[src/rtl/sram_rw_arbiter_if.sv]
// Requester-side bundle for one port of the SRAM RW arbiter: request handshake plus response.
// Latency: none (wiring only).
// Backpressure: req_ready gates acceptance; responses cannot be stalled.
// Ports: req_valid/req_ready handshake, req_we/req_wmask/req_addr/req_wdata request fields,
//        rsp_valid pulse with rsp_rdata.
// The master modport is the requester; the slave modport is the arbiter.
interface sram_rw_arbiter_if #(
    parameter int ADDR_WIDTH = 9,
    parameter int DATA_WIDTH = 32,
    parameter int NUM_WMASKS = 4
);
    logic                  req_valid;
    logic                  req_ready;
    logic                  req_we;
    logic [NUM_WMASKS-1:0] req_wmask;
    logic [ADDR_WIDTH-1:0] req_addr;
    logic [DATA_WIDTH-1:0] req_wdata;
    logic                  rsp_valid;
    logic [DATA_WIDTH-1:0] rsp_rdata;

    modport master (
        output req_valid, req_we, req_wmask, req_addr, req_wdata,
        input  req_ready, rsp_valid, rsp_rdata
    );

    modport slave (
        input  req_valid, req_we, req_wmask, req_addr, req_wdata,
        output req_ready, rsp_valid, rsp_rdata
    );
endinterface

[src/rtl/sram_rw_arbiter.sv]
// Round-robin arbiter sharing port 0 (RW) of a 32x512 OpenRAM macro between requesters a and b.
// Latency: response (read data or write ack) exactly 2 cycles after acceptance.
// Backpressure: ready goes only to the granted requester; responses cannot be stalled.
// Ports: clk, rst (synchronous, active-high); a, b (sram_rw_arbiter_if.slave);
//        sram_csb0/web0/wmask0/addr0/din0 drive the macro, sram_dout0 is its read data;
//        init_done is high while the arbiter accepts requests.
// Optional feature: define SRAM_ARB_ZERO_INIT_EN to zero the whole macro after every reset
// (512 write cycles) before any request is accepted.
module sram_rw_arbiter #(
    parameter int ADDR_WIDTH = 9,
    parameter int DATA_WIDTH = 32,
    parameter int NUM_WMASKS = 4
) (
    input  logic                  clk,
    input  logic                  rst,
    sram_rw_arbiter_if.slave      a,
    sram_rw_arbiter_if.slave      b,
    output logic                  sram_csb0,
    output logic                  sram_web0,
    output logic [NUM_WMASKS-1:0] sram_wmask0,
    output logic [ADDR_WIDTH-1:0] sram_addr0,
    output logic [DATA_WIDTH-1:0] sram_din0,
    input  logic [DATA_WIDTH-1:0] sram_dout0,
    output logic                  init_done
);

    typedef enum logic {
        ST_INIT,
        ST_RUN
    } state_t;

    state_t state;
    state_t state_nxt;

    logic run;
    logic grant_a;
    logic grant_b;
    logic acc_a;
    logic acc_b;
    logic last_b;     // 1 when b owns the most recent accepted request

    // Response pipeline stage 1: request committed to the macro last cycle.
    logic s1_vld;
    logic s1_own_b;
    logic s1_rd;

`ifdef SRAM_ARB_ZERO_INIT_EN
    // One extra bit so the counter can reach the word count and flag completion.
    localparam logic [ADDR_WIDTH:0] CNT_ONE = 1;
    localparam logic [ADDR_WIDTH:0] CNT_END = {1'b1, {ADDR_WIDTH{1'b0}}};

    logic [ADDR_WIDTH:0] init_cnt;
    logic [ADDR_WIDTH:0] init_cnt_nxt;

    assign init_cnt_nxt = init_cnt + CNT_ONE;

    always_ff @(posedge clk) begin
        if (rst) begin
            init_cnt <= '0;
        end else if (state == ST_INIT) begin
            init_cnt <= init_cnt_nxt;
        end
    end
`endif

    always_ff @(posedge clk) begin
        if (rst) begin
`ifdef SRAM_ARB_ZERO_INIT_EN
            state <= ST_INIT;
`else
            state <= ST_RUN;
`endif
        end else begin
            state <= state_nxt;
        end
    end

    always_comb begin
        state_nxt = state;
`ifdef SRAM_ARB_ZERO_INIT_EN
        // Leave INIT once the write to the last word has been driven.
        if ((state == ST_INIT) && (init_cnt_nxt == CNT_END)) begin
            state_nxt = ST_RUN;
        end
`else
        state_nxt = ST_RUN;
`endif
    end

    // Rst gates everything combinationally so the pins and ready are quiet during
    // the reset cycle itself, before the synchronous reset has taken effect.
    assign run       = (state == ST_RUN) & ~rst;
    assign init_done = run;

    // A wins when alone, or on a tie when b was served last.
    assign grant_a = a.req_valid & (~b.req_valid | last_b);
    assign grant_b = b.req_valid & ~grant_a;

    assign a.req_ready = grant_a & run;
    assign b.req_ready = grant_b & run;
    assign acc_a       = a.req_valid & a.req_ready;
    assign acc_b       = b.req_valid & b.req_ready;

    always_ff @(posedge clk) begin
        if (rst) begin
            last_b <= 1'b1;
        end else if (acc_a) begin
            last_b <= 1'b0;
        end else if (acc_b) begin
            last_b <= 1'b1;
        end
    end

    // Macro port-0 pins are driven in the accept cycle; the macro registers them
    // at the closing posedge.
    always_comb begin
        sram_csb0   = 1'b1;
        sram_web0   = 1'b1;
        sram_wmask0 = '0;
        sram_addr0  = '0;
        sram_din0   = '0;
        if (acc_a) begin
            sram_csb0   = 1'b0;
            sram_web0   = ~a.req_we;
            sram_wmask0 = a.req_wmask;
            sram_addr0  = a.req_addr;
            sram_din0   = a.req_wdata;
        end else if (acc_b) begin
            sram_csb0   = 1'b0;
            sram_web0   = ~b.req_we;
            sram_wmask0 = b.req_wmask;
            sram_addr0  = b.req_addr;
            sram_din0   = b.req_wdata;
        end
`ifdef SRAM_ARB_ZERO_INIT_EN
        else if ((state == ST_INIT) && !rst) begin
            sram_csb0   = 1'b0;
            sram_web0   = 1'b0;
            sram_wmask0 = '1;
            sram_addr0  = init_cnt[ADDR_WIDTH-1:0];
            sram_din0   = '0;
        end
`endif
    end

    always_ff @(posedge clk) begin
        if (rst) begin
            s1_vld   <= 1'b0;
            s1_own_b <= 1'b0;
            s1_rd    <= 1'b0;
        end else begin
            s1_vld   <= acc_a | acc_b;
            s1_own_b <= acc_b;
            s1_rd    <= acc_a ? ~a.req_we : ~b.req_we;
        end
    end

    // Stage 2: the macro read at the mid-cycle negedge, so dout0 is stable here.
    // rdata registers only load on their own response and otherwise hold.
    always_ff @(posedge clk) begin
        if (rst) begin
            a.rsp_valid <= 1'b0;
            b.rsp_valid <= 1'b0;
            a.rsp_rdata <= '0;
            b.rsp_rdata <= '0;
        end else begin
            a.rsp_valid <= s1_vld & ~s1_own_b;
            b.rsp_valid <= s1_vld & s1_own_b;
            if (s1_vld && !s1_own_b) begin
                a.rsp_rdata <= s1_rd ? sram_dout0 : '0;
            end
            if (s1_vld && s1_own_b) begin
                b.rsp_rdata <= s1_rd ? sram_dout0 : '0;
            end
        end
    end

endmodule

[src/flat_wrapper.sv]
// flat-port wrapper written by rule: the top's interface ports become plain ports
module sram_rw_arbiter_flat 
#(
    parameter int ADDR_WIDTH = 9,
    parameter int DATA_WIDTH = 32,
    parameter int NUM_WMASKS = 4
)
  (clk, rst, sram_csb0, sram_web0, sram_wmask0, sram_addr0, sram_din0, sram_dout0, init_done, a_req_valid, a_req_we, a_req_wmask, a_req_addr, a_req_wdata, a_req_ready, a_rsp_valid, a_rsp_rdata, b_req_valid, b_req_we, b_req_wmask, b_req_addr, b_req_wdata, b_req_ready, b_rsp_valid, b_rsp_rdata);
  sram_rw_arbiter_if #(.ADDR_WIDTH(ADDR_WIDTH), .DATA_WIDTH(DATA_WIDTH), .NUM_WMASKS(NUM_WMASKS)) a_i ();
  sram_rw_arbiter_if #(.ADDR_WIDTH(ADDR_WIDTH), .DATA_WIDTH(DATA_WIDTH), .NUM_WMASKS(NUM_WMASKS)) b_i ();
  input  logic clk;
  input  logic rst;
  output logic sram_csb0;
  output logic sram_web0;
  output logic [NUM_WMASKS-1:0] sram_wmask0;
  output logic [ADDR_WIDTH-1:0] sram_addr0;
  output logic [DATA_WIDTH-1:0] sram_din0;
  input  logic [DATA_WIDTH-1:0] sram_dout0;
  output logic init_done;
  input wire logic [$bits(a_i.req_valid)-1:0] a_req_valid;
  input wire logic [$bits(a_i.req_we)-1:0] a_req_we;
  input wire logic [$bits(a_i.req_wmask)-1:0] a_req_wmask;
  input wire logic [$bits(a_i.req_addr)-1:0] a_req_addr;
  input wire logic [$bits(a_i.req_wdata)-1:0] a_req_wdata;
  output wire logic [$bits(a_i.req_ready)-1:0] a_req_ready;
  output wire logic [$bits(a_i.rsp_valid)-1:0] a_rsp_valid;
  output wire logic [$bits(a_i.rsp_rdata)-1:0] a_rsp_rdata;
  input wire logic [$bits(b_i.req_valid)-1:0] b_req_valid;
  input wire logic [$bits(b_i.req_we)-1:0] b_req_we;
  input wire logic [$bits(b_i.req_wmask)-1:0] b_req_wmask;
  input wire logic [$bits(b_i.req_addr)-1:0] b_req_addr;
  input wire logic [$bits(b_i.req_wdata)-1:0] b_req_wdata;
  output wire logic [$bits(b_i.req_ready)-1:0] b_req_ready;
  output wire logic [$bits(b_i.rsp_valid)-1:0] b_rsp_valid;
  output wire logic [$bits(b_i.rsp_rdata)-1:0] b_rsp_rdata;
  assign a_i.req_valid = a_req_valid;
  assign a_i.req_we = a_req_we;
  assign a_i.req_wmask = a_req_wmask;
  assign a_i.req_addr = a_req_addr;
  assign a_i.req_wdata = a_req_wdata;
  assign a_req_ready = a_i.req_ready;
  assign a_rsp_valid = a_i.rsp_valid;
  assign a_rsp_rdata = a_i.rsp_rdata;
  assign b_i.req_valid = b_req_valid;
  assign b_i.req_we = b_req_we;
  assign b_i.req_wmask = b_req_wmask;
  assign b_i.req_addr = b_req_addr;
  assign b_i.req_wdata = b_req_wdata;
  assign b_req_ready = b_i.req_ready;
  assign b_rsp_valid = b_i.rsp_valid;
  assign b_rsp_rdata = b_i.rsp_rdata;
  sram_rw_arbiter #(.ADDR_WIDTH(ADDR_WIDTH), .DATA_WIDTH(DATA_WIDTH), .NUM_WMASKS(NUM_WMASKS)) u_core (.clk(clk), .rst(rst), .a(a_i), .b(b_i), .sram_csb0(sram_csb0), .sram_web0(sram_web0), .sram_wmask0(sram_wmask0), .sram_addr0(sram_addr0), .sram_din0(sram_din0), .sram_dout0(sram_dout0), .init_done(init_done));
endmodule
[config.mk]
export PLATFORM = asap7
export DESIGN_NAME = sram_rw_arbiter_flat
export DESIGN_NICKNAME = d
export VERILOG_FILES = /design/src/rtl/sram_rw_arbiter_if.sv /design/src/rtl/sram_rw_arbiter.sv /design/src/flat_wrapper.sv
export SDC_FILE = /design/constraint.sdc
export NUM_CORES = 1
export LEC_CHECK = 0
export ABC_AREA = 0
export BUFFER_PORTS_ARGS = -buffer_cell BUFx2_ASAP7_75t_R
export CAP_MARGIN = 20
export CORE_MARGIN = 1
export CORE_UTILIZATION = 30
export CORNER = TC
export DETAILED_ROUTE_END_ITERATION = 8
export HOLD_SLACK_MARGIN = 10.0
export PLACE_DENSITY = 0.58
export SYNTH_ARGS = -nofsm -noshare
export SYNTH_HDL_FRONTEND = slang
export SYNTH_SLANG_ARGS = --single-unit
export TNS_END_PERCENT = 1
[constraint.sdc]
# times in ps, capacitances in fF
create_clock -name clk -period 260 [get_ports clk]
set_clock_uncertainty 15 [all_clocks]
set_input_delay 52 -clock clk [delete_from_list [all_inputs] [get_ports clk]]
set_output_delay 52 -clock clk [all_outputs]
set_load 5 [all_outputs]
=== Yosys cells after proc, flatten, opt, wreduce, memory -nomap -nowiden ===
Index checks and enable logic that the tools add are counted.

* Word-level logic and storage cells: 42
* Flip-flop bits (word level): 70
* Output and inout bits: 116
* Input bits: 128

* Reduce and logical (&&, ||, !) cells: 4
* Multiplexer cells: 14
* Bitwise logic cells: 16

{| class="wikitable"
|+ Operators by type and width
! kind !! count
|-
| $mux W32 || 3
|-
| $mux W9 || 2
|-
| $and A1 B1 Y1 || 8
|-
| $mux W4 || 2
|-
| $mux W1 || 7
|-
| $not A1 Y1 || 6
|-
| $logic_and A1 B1 Y1 || 2
|-
| $or A1 B1 Y1 || 2
|-
| $reduce_bool A2 Y1 || 1
|-
| $logic_not A1 Y1 || 1
|}

=== Longest topological paths before layout ===
Gate-level depths: netlist (run 1).

* Word-level depth: 9
* Depth in mapped cells: 6
* Depth with buffers taken out: 3

=== Worst setup path before layout (run 1) ===
Ideal clock, no wire load.

* Path kind: register -> output
* Start: reg u_core.last_b
* End: out sram_din0[15]
* Cell stages (with the launch flop): 6
* Arrival: 195.1 ps
* Required time: 193.0 ps
* Buffers on the path: 2
* Slack: -2.1 ps
* Cell sequence: DFFHQNx1 -> NAND2x2 -> BUFx3 -> BUFx3 -> AND4x1 -> AO21x2

* Cells in the longest elaborated chain, start to end: 8
* Elaborated cells on any way between the ends: 10
* Classes of those cells: mux (2); bitwise (8)

{| class="wikitable"
|+ Ends and longest elaborated chain
! item !! RTL line !! source
|-
| start: declaration || sram_rw_arbiter.sv:40 || <nowiki>logic last_b;</nowiki>
|-
| start signal: assignment || sram_rw_arbiter.sv:106 || <nowiki>last_b <= 1'b1;</nowiki>
|-
| start signal: assignment || sram_rw_arbiter.sv:108 || <nowiki>last_b <= 1'b0;</nowiki>
|-
| start signal: assignment || sram_rw_arbiter.sv:110 || <nowiki>last_b <= 1'b1;</nowiki>
|-
| $or A1 B1 Y1 (*) || sram_rw_arbiter.sv:96 || <nowiki>assign grant_a = a.req_valid & (~b.req_valid | last_b);</nowiki>
|-
| $and A1 B1 Y1 (*) || sram_rw_arbiter.sv:96 ||
|-
| $not A1 Y1 || sram_rw_arbiter.sv:97 || <nowiki>assign grant_b = b.req_valid & ~grant_a;</nowiki>
|-
| $and A1 B1 Y1 || sram_rw_arbiter.sv:97 ||
|-
| $and A1 B1 Y1 || sram_rw_arbiter.sv:100 || <nowiki>assign b.req_ready = grant_b & run;</nowiki>
|-
| $and A1 B1 Y1 || sram_rw_arbiter.sv:102 || <nowiki>assign acc_b = b.req_valid & b.req_ready;</nowiki>
|-
| $mux W32 || sram_rw_arbiter.sv:128 || <nowiki>end else if (acc_b) begin</nowiki>
|-
| $mux W32 (*) || sram_rw_arbiter.sv:122 || <nowiki>if (acc_a) begin</nowiki>
|-
| end: declaration || flat_wrapper.sv:17 || <nowiki>output logic [DATA_WIDTH-1:0] sram_din0;</nowiki>
|}

Mark *: on every way between the ends. The rest lies on a longest branch, timed or not.

=== Worst setup path in the final report (run 1) ===
* Start: reg u_core.last_b
* End: out sram_addr0[4]

* Cells in the longest elaborated chain, start to end: 8
* Elaborated cells on any way between the ends: 10
* Classes of those cells: mux (2); bitwise (8)

{| class="wikitable"
|+ Ends and longest elaborated chain
! item !! RTL line !! source
|-
| $or A1 B1 Y1 (*) || sram_rw_arbiter.sv:96 ||
|-
| $and A1 B1 Y1 (*) || sram_rw_arbiter.sv:96 ||
|-
| $not A1 Y1 || sram_rw_arbiter.sv:97 ||
|-
| $and A1 B1 Y1 || sram_rw_arbiter.sv:97 ||
|-
| $and A1 B1 Y1 || sram_rw_arbiter.sv:100 ||
|-
| $and A1 B1 Y1 || sram_rw_arbiter.sv:102 ||
|-
| $mux W9 || sram_rw_arbiter.sv:128 ||
|-
| $mux W9 (*) || sram_rw_arbiter.sv:122 ||
|-
| end: declaration || flat_wrapper.sv:16 || <nowiki>output logic [ADDR_WIDTH-1:0] sram_addr0;</nowiki>
|}

Marks and branches as above.

==> flow_summary.ini, run 1 <==
[outcome]
status = finished, violations left
violations = setup timing

[setup_path]
crit-reg2reg-launch = u_core.s1_vld$_SDFF_PP0_
cp.arrival_ps = 263
r2r_slack_ps = 6
worst-path-buf-inv = 2
cp_cell_sequence = NAND2x2 -> BUFx6f -> AND4x1 -> AO21x1 -> BUFx3
crit_slowest_cell = DFFHQNx1
critPathMaxFanout = 22
crit_type = reg2out
rr_endpoint = u_core.b.rsp_rdata[30]$_SDFFE_PP0P_
reg2reg_depth = 4
required_ps = 193
worstSetupEndpointType = output port
cpPeakStageDelay_ps = 67
start_kind = flop
critPathTopFamily = flip-flops
worst-path-stages = 5

[power]
leakage_nw = 78.56
vdd_drop_max_mv = 2.490
power.density_nw_per_um2 = 10020
finalPower_mw = 0.8407

[grt]
grt_pass1_wl_um = 2678
grt_overflow = 0
grt_max_degree = 56
first_global_vias = 5446
track_usage = 0.07795

[detailed_routing]
first_iter_violations = 55
drc_errors = 0
vias_per_cell = 6.457
totalWireLength_um = 1722
num_vias = 5495
wl_per_cell_um = 2.024
drtAntennaViolNets = 0
drt_pass1_iterations = 4

[placement]
place_hpwl_um = 1323
place_area_sq_um = 80.16
io_buffers = 243
dp_slack_ps = -8.318
place.gp.congestion = 0.5778

[clock_network]
worstSkewPairLatency_ps = 61
h-tree-depth = 3
clockRootBuffer = BUFx4
cts_buffers = 9
cts_max_path_buffers = 2
clock_sinks = 70
cts_tree = done
cts.clk_slew.worst_paths_ps = 21

[timing]
timing.slew.headroom = 0.4763
fin_crit_ps = 329.9
post-route-period-util = 1.269
layout_setup_ws_ps = -69.95
fmax_mhz = 3031
slew_viol_final = 0
setup_viol = 48
rsz0062_at_grt = true
final_hold_viol_count = 0
tightest_slew_ps = 167.6
whs_ps = 21.43

[synth]
synth-main-ff-cell = DFFHQNx1
syn_nets = 642
netlist_instances = 514
synth_top_area_cell = DFFHQNx1
ys_types = 22
synth_area_sq_um = 61.60
yosysTopAreaCellShare = 0.3314
ys_top_cells_by_count = INVx1 (101), DFFHQNx1 (70), OA211x2 (64), AND2x2 (49), AND4x1 (46)
async_reset_ff_frac = 0
ys.warnings.count = 1
synth_most_common_cell = INVx1
avgSynthCellArea_sq_um = 0.1198
yosysSeqAreaShare = 0.3314
synth_area_leaders = DFFHQNx1 (33%), OA211x2 (12%), AOI211x1 (9.1%)
ys_seq_elements = 70

[final_layout]
utilization = 0.4191
layout.nets = 871
multi_input_area_sq_um = 31.41
register_area_sq_um = 20.43
nFillCells = 1045
design_area_sq_um = 83.88
area_growth_syn_to_layout_pct = 36.17
antennaDiodeCount = 0
drive_above_1_share = 0.5636

[die]
start_util = 0.3078
coreArea_sq_um = 200.2
ios = 244
die_x_um = 16.33
dieArea_sq_um = 266.6
die_y_um = 16.33
floorplan.rows = 52

[job]
cap_violations = 0

[worst_hold_path]
hp-start = sram_dout0[18]
hold_depth = 4
holdCritPathClass = in2reg
whs_endpoint = u_core.a.rsp_rdata[18]$_SDFFE_PP0P_
worst max-delay path by stage:
stage,startpoint,to,slack (ps)
4_1_cts,u_core.last_b$_SDFFE_PP1P_,sram_din0[18],-74
5_1_grt,u_core.last_b$_SDFFE_PP1P_,sram_addr0[4],-84
3_5_place_dp,rst,sram_wmask0[0],-8
3_3_place_gp,rst,sram_addr0[2],-7
6_report,u_core.last_b$_SDFFE_PP1P_,sram_addr0[4],-70
2_1_floorplan,u_core.last_b$_SDFFE_PP1P_,sram_din0[15],-2
timing repair:
action	in CTS	in global routing
pin swaps	12	13
hold endpoints to repair	2	0
setup buffers	1	0
setup endpoints to repair	48	48
gates cloned	3	0
resized for setup	56	16
hold buffers	3	0
kinds of logic (layout without fill, tap and decap cells):
group           count (synthesis)  count (layout)  share of synthesized area
compound gates                178             178                     0.3472
buf+inv                       162             395                     0.1598
simple gates                  104             104                     0.1617
flops                          70              70                     0.3314
cell usage in the layout (no fill, tap or decap):
master,n
OA211x2,64
AOI21x1,2
BUFx3,49
INVx1,101
AOI211x1,32
OA21x2,1
NOR2x2,1
BUFx4,9
NAND2x2,1
AO21x1,37
AND2x4,1
AO21x2,10
DFFHQNx1,69
BUFx2,203
INVx2,2
INVx3,1
NAND3x1,1
AND3x1,3
AND2x2,48
BUFx10,1
BUFx4f,5
OAI21x1,32
AND4x1,46
BUFx6f,23
BUFx12f,1
NAND2x1,3
DFFHQNx2,1
worst min-delay path, cell delays in order:
cell,delay [ps]
BUFx2,15
INVx1,10
OA211x2,26
AOI211x1,9
stage by stage:
| stage | setup TNS (ps) | std cells |
|---|---|---|
| after CTS | -3363 | 851 |
| after detailed placement | -249.6 | 829 |
| after global placement | -214.5 | 829 |
| final | -3194 | 851 |
| after floorplan | -32.11 | 514 |
| after global routing | -3869 | 851 |
where the power goes:
part / switching, mW / total [mW] / internal, mW / leakage (nW)
registers: 0.0103 / 0.351 / 0.341 / 15.7
clock network: 0.104 / 0.207 / 0.103 / 1.86
logic: 0.154 / 0.282 / 0.128 / 61.0
registers in the layout, indices dropped and copies added, names as in the netlist:
signal and count:
u_core.a.rsp_rdata 32, u_core.a.rsp_valid 1, u_core.b.rsp_rdata 32, u_core.b.rsp_valid 1, u_core.last_b 1, u_core.s1_own_b 1, u_core.s1_rd 1, u_core.s1_vld 1
metal layers:
metal	wire length, um	GRT usage	share of wire
M7	0	0	0
M6	0	0	0
M5	80	0.02785	0.046
M4	273	0.06003	0.16
M3	737	0.1399	0.43
M2	630	0.1576	0.37
final cells by class:
type	count	share of cell area
inverter	104	0.05493
clock buffer	15	0.01877
timing repair buffer	276	0.2722
multi-input combinational	282	0.3744
tap	104	0.03616
sequential	70	0.2435
No activity file was read; power rests on OpenSTA's default activity.
==> inputs of run 2 (changes only) <==
Settings changed: CORE_ASPECT_RATIO from default to 1.25.
==> run 2 against run 1 <==
Effect of this change: the flow still finishes with violations (setup timing); sequential power hardly changed; power up 6.9%; cell area rose by 2.4%; critical endpoint is now sram_addr0[0]; highest routed layer unchanged; via count is essentially flat; core utilization is 0.39 points higher.
==> flow_summary.ini, run 2 (same netlist as run 1, synthesis figures left out) <==
[outcome]
status = finished, violations left
violations = setup timing

[detailed_routing]
totalWireLength_um = 1696
wl_m3_um = 753
first_iter_violations = 107
vias_per_cell = 6.299
drt_pass1_iterations = 4
wl_per_cell_um = 1.945
m2Wirelength_um = 589
num_vias = 5493
drc_errors = 0
drtAntennaViolNets = 0
m4WireLength_um = 282

[power]
leakage_nw = 80.76
finalPower_mw = 0.8988
vdd_drop_max_mv = 3.403
power.density_nw_per_um2 = 10470

[worst_hold_path]
holdCritPathClass = in2reg
hp-start = sram_dout0[20]
hold_depth = 4

[grt]
first_global_vias = 5579
track_usage = 0.07761
grt_overflow = 0
grt_pass1_wl_um = 2690
grt_max_degree = 35

[clock_network]
worstSkewPairLatency_ps = 63
cts_max_path_buffers = 2
clockRootBuffer = BUFx4
clock_sinks = 70
h-tree-depth = 3
cts_tree = done
cts_buffers = 9
cts.clk_slew.worst_paths_ps = 29

[timing]
fmax_mhz = 2974
final_hold_viol_count = 0
tightest_slew_ps = 134.1
timing.slew.headroom = 0.5810
post-route-period-util = 1.293
fin_crit_ps = 336.3
rsz0062_at_grt = true
layout_setup_ws_ps = -76.25
whs_ps = 16.05
setup_viol = 48
slew_viol_final = 0

[die]
die_y_um = 18.02
ios = 244
die_x_um = 14.82
dieArea_sq_um = 267.0
floorplan.rows = 59
start_util = 0.3034
coreArea_sq_um = 203.0

[final_layout]
utilization = 0.4230
antennaDiodeCount = 0
top_regs = u_core.a.rsp_rdata (32), u_core.b.rsp_rdata (32)
layout_commonest_cell = BUFx2
drive_above_1_share = 0.5676
layout_common_cells = BUFx2 (198), INVx1 (101), DFFHQNx1 (69)
layout.nets = 877
instances_no_fill = 872
design_area_sq_um = 85.88
area_growth_syn_to_layout_pct = 39.41

[setup_path]
crit_type = reg2out
startpoint = u_core.last_b$_SDFFE_PP1P_
reg2reg_depth = 4
required_ps = 193
crit-reg2reg-launch = u_core.s1_own_b$_SDFF_PP0_
worstSetupEndpointType = output port
critPathMaxFanout = 18
cp.arrival_ps = 269
start_kind = flop

[placement]
place_area_sq_um = 81.33
place_hpwl_um = 1312
placed_cells = 851
io_buffers = 243
place.gp.congestion = 0.5800

[job]
cap_violations = 0
[run 2: cell count changes in the layout (fill, tap and decap cells not counted)]
cell | before | now
INVx5 | 0 | 1
CKINVDCx5p33 | 0 | 1
BUFx2 | 203 | 198
BUFx24 | 0 | 1
INVx3 | 1 | 2
CKINVDCx6p67 | 0 | 1
INVx6 | 0 | 1
BUFx4f | 5 | 0
BUFx6f | 23 | 26
BUFx3 | 49 | 57
[run 2: what timing repair did]
| action | 4_1_cts | 5_1_grt |
|---|---|---|
| endpoints found under the hold margin | 1 | 0 |
| hold buffers | 3 | 0 |
| pin swaps | 1 | 3 |
| cloned | 1 | 0 |
| resized for setup | 68 | 9 |
| endpoints found under the setup margin | 48 | 48 |
| setup buffers | 1 | 0 |
[run 2: layout make-up]
type                    instances  area, sq um
fillers                      1011        117.1
clock inverters                 5       0.9623
inverters                     104        4.607
well taps                     118        3.441
repair buffers                282        23.47
flip-flops and latches         70        20.43
clock buffers                  11        1.560
multi-input cells             282        31.41
[run 2: report_power, final]
part	total, mW	switching (mW)	internal [mW]
registers	0.352	0.0115	0.340
logic	0.282	0.153	0.130
clock network	0.265	0.135	0.130
[run 2: metrics by stage]
| stage | setup WS, ps | TNS [ps] |
|---|---|---|
| after floorplan | -2.106 | -32.11 |
| after global placement | -8.434 | -299.8 |
| after detailed placement | -10.27 | -383.0 |
| after CTS | -78.94 | -3575 |
| after global routing | -87.79 | -4063 |
| final | -76.25 | -3460 |
[run 2: layer usage]
layer,vias to the layer above,share of wire,global-route usage
M3,416,0.44,0.1462
M7,-,0,0
M4,91,0.17,0.06052
M5,0,0.042,0.02374
M6,0,0,0
M2,2763,0.35,0.1539
M1,2223,-,-
[run 2: critical path, stage by stage, from the launching register on]
cell and delay (ps):
DFFHQNx1 69, INVx1 21, AOI21x1 32, BUFx6f 33, AO21x1 22, BUFx3 24
[run 2: path summary, 6_finish.rpt]
check | end | slack [ps]
max reg2reg | u_core.a.rsp_rdata[1]$_SDFFE_PP0P_ | 23
min | u_core.a.rsp_rdata[20]$_SDFFE_PP0P_ | 16
max | sram_addr0[0] | -76
min reg2reg | u_core.a.rsp_rdata[0]$_SDFFE_PP0P_ | 43
==> inputs of run 3 (changes only) <==
Settings changed: PLACE_DENSITY 0.58 to 0.53.
==> run 3 against run 2 <==
Effect of this change: the flow still finishes with violations (setup timing); core utilization decreased by 0.75 points; non-clock buffer count decreased by 8; largest power group unchanged; final cell count decreased by 1.0%; wire length increased by 1.9%; die area unchanged.
==> flow_summary.ini, run 3 (same netlist as run 1, synthesis figures left out) <==
[detailed_routing]
num_vias = 5501
m2Wirelength_um = 613
wl_m3_um = 749
wl_per_cell_um = 2.002
drtAntennaViolNets = 0
drc_errors = 0
first_iter_violations = 112
drt_pass1_iterations = 4
m4WireLength_um = 275
totalWireLength_um = 1728
vias_per_cell = 6.374
dr.max_layer_used = M5

[die]
die_y_um = 18.02
dieArea_sq_um = 267.0
start_util = 0.3034
die_x_um = 14.82
floorplan.rows = 59
ios = 244
coreArea_sq_um = 203.0

[setup_path]
worstSetupEndpointType = output port
required_ps = 193
crit_type = reg2out
crit_slowest_cell = DFFHQNx1
critPathTopFamily = flip-flops
cp.arrival_ps = 268
cpPeakStageDelay_ps = 67
worst-path-buf-inv = 2
cp_cell_sequence = NAND2x2 -> BUFx6f -> AND4x1 -> AO21x1 -> BUFx3
critPathMaxFanout = 20
start_kind = flop

[clock_network]
cts_tree = done
clockRootBuffer = BUFx4
clock_sinks = 70
worstSkewPairLatency_ps = 62
cts_max_path_buffers = 2
h-tree-depth = 3
cts_buffers = 9
cts.clk_slew.worst_paths_ps = 25

[timing]
post-route-period-util = 1.287
fmax_mhz = 2988
timing.slew.headroom = 0.5414
layout_setup_ws_ps = -74.64
rsz0062_at_grt = true
tightest_slew_ps = 146.7
slew_viol_final = 0
final_hold_viol_count = 0
whs_ps = 19.73
setup_viol = 48
tns_ps = -3294
fin_crit_ps = 334.6

[worst_hold_path]
holdCritPathClass = in2reg

[outcome]
status = finished, violations left
violations = setup timing

[placement]
place_area_sq_um = 80.60
place_hpwl_um = 1330
io_buffers = 243
place.gp.congestion = 0.5938
dp_slack_ps = -8.182

[grt]
grt_pass1_wl_um = 2699
grt_max_degree = 65
track_usage = 0.07829
grt_overflow = 0
first_global_vias = 5605

[final_layout]
design_area_sq_um = 84.36
top_regs = u_core.a.rsp_rdata (32), u_core.b.rsp_rdata (32)
drive_above_1_share = 0.5624
area_growth_syn_to_layout_pct = 36.95
layout_commonest_cell = BUFx2
layout.nets = 869
layout_common_cells = BUFx2 (203), INVx1 (101), DFFHQNx1 (69)
antennaDiodeCount = 0

[power]
vdd_drop_max_mv = 3.243
power.density_nw_per_um2 = 10830
leakage_nw = 78.77

[job]
cap_violations = 0
==> run 3: cell type report <==
class                   count  area (sq um)
flip-flops and latches     70         20.43
clock inverters             2        0.1895
multi-input cells         282         31.35
inverters                 104         4.607
clock buffers              13         2.114
well taps                 118         3.441
fillers                  1076         118.7
repair buffers            274         22.23
==> run 3: final timing paths <==
check / slack [ps] / cells past startpoint / startpoint / to
min reg2reg: 43 / 1 / u_core.a.rsp_rdata[22]$_SDFFE_PP0P_ / u_core.a.rsp_rdata[22]$_SDFFE_PP0P_
max: -75 / 5 / u_core.last_b$_SDFFE_PP1P_ / sram_din0[26]
max reg2reg: 19 / 4 / u_core.s1_vld$_SDFF_PP0_ / u_core.a.rsp_rdata[6]$_SDFFE_PP0P_
min: 20 / 4 / sram_dout0[3] / u_core.a.rsp_rdata[3]$_SDFFE_PP0P_
==> run 3: metrics by stage <==
stage	cells	util	power, mW
floorplan	514	-	0.5517
global placement	844	0.3970	0.6318
detailed placement	844	0.3970	0.6328
CTS	863	0.4146	0.9198
global route	863	0.4155	0.9411
finish	863	0.4155	0.9134
==> run 3: worst reg2reg max path: cells and delay by family, from the launching register on <==
family | cells | stage delay [ps]
AND/OR/NAND/NOR | 1 | 37
flip-flops | 1 | 67
AO/OA/AOI/OAI | 1 | 39
buffers and inverters | 2 | 76
==> run 3: report_power, final <==
group,total (mW),leakage (nW),switching (mW),internal (mW)
clock network,0.285,3.18,0.119,0.166
logic,0.278,59.9,0.153,0.124
registers,0.351,15.7,0.0101,0.341
total,0.913,78.8,0.283,0.631
==> run 3: timing repair <==
item / 4_1_cts / 5_1_grt
setup buffers: 1 / 0
cloned: 0 / 0
pin swaps: 31 / 9
hold endpoints to repair: 2 / 0
setup endpoints to repair: 48 / 48
gates resized for setup: 52 / 9
hold buffers: 3 / 0
==> run 3: metal layers <==
metal / GRT usage / vias to the layer above
M1: - / 2206
M2: 0.1605 / 2791
M3: 0.1442 / 392
M4: 0.05673 / 112
M5: 0.02665 / 0
M6: 0 / 0
M7: 0 / -
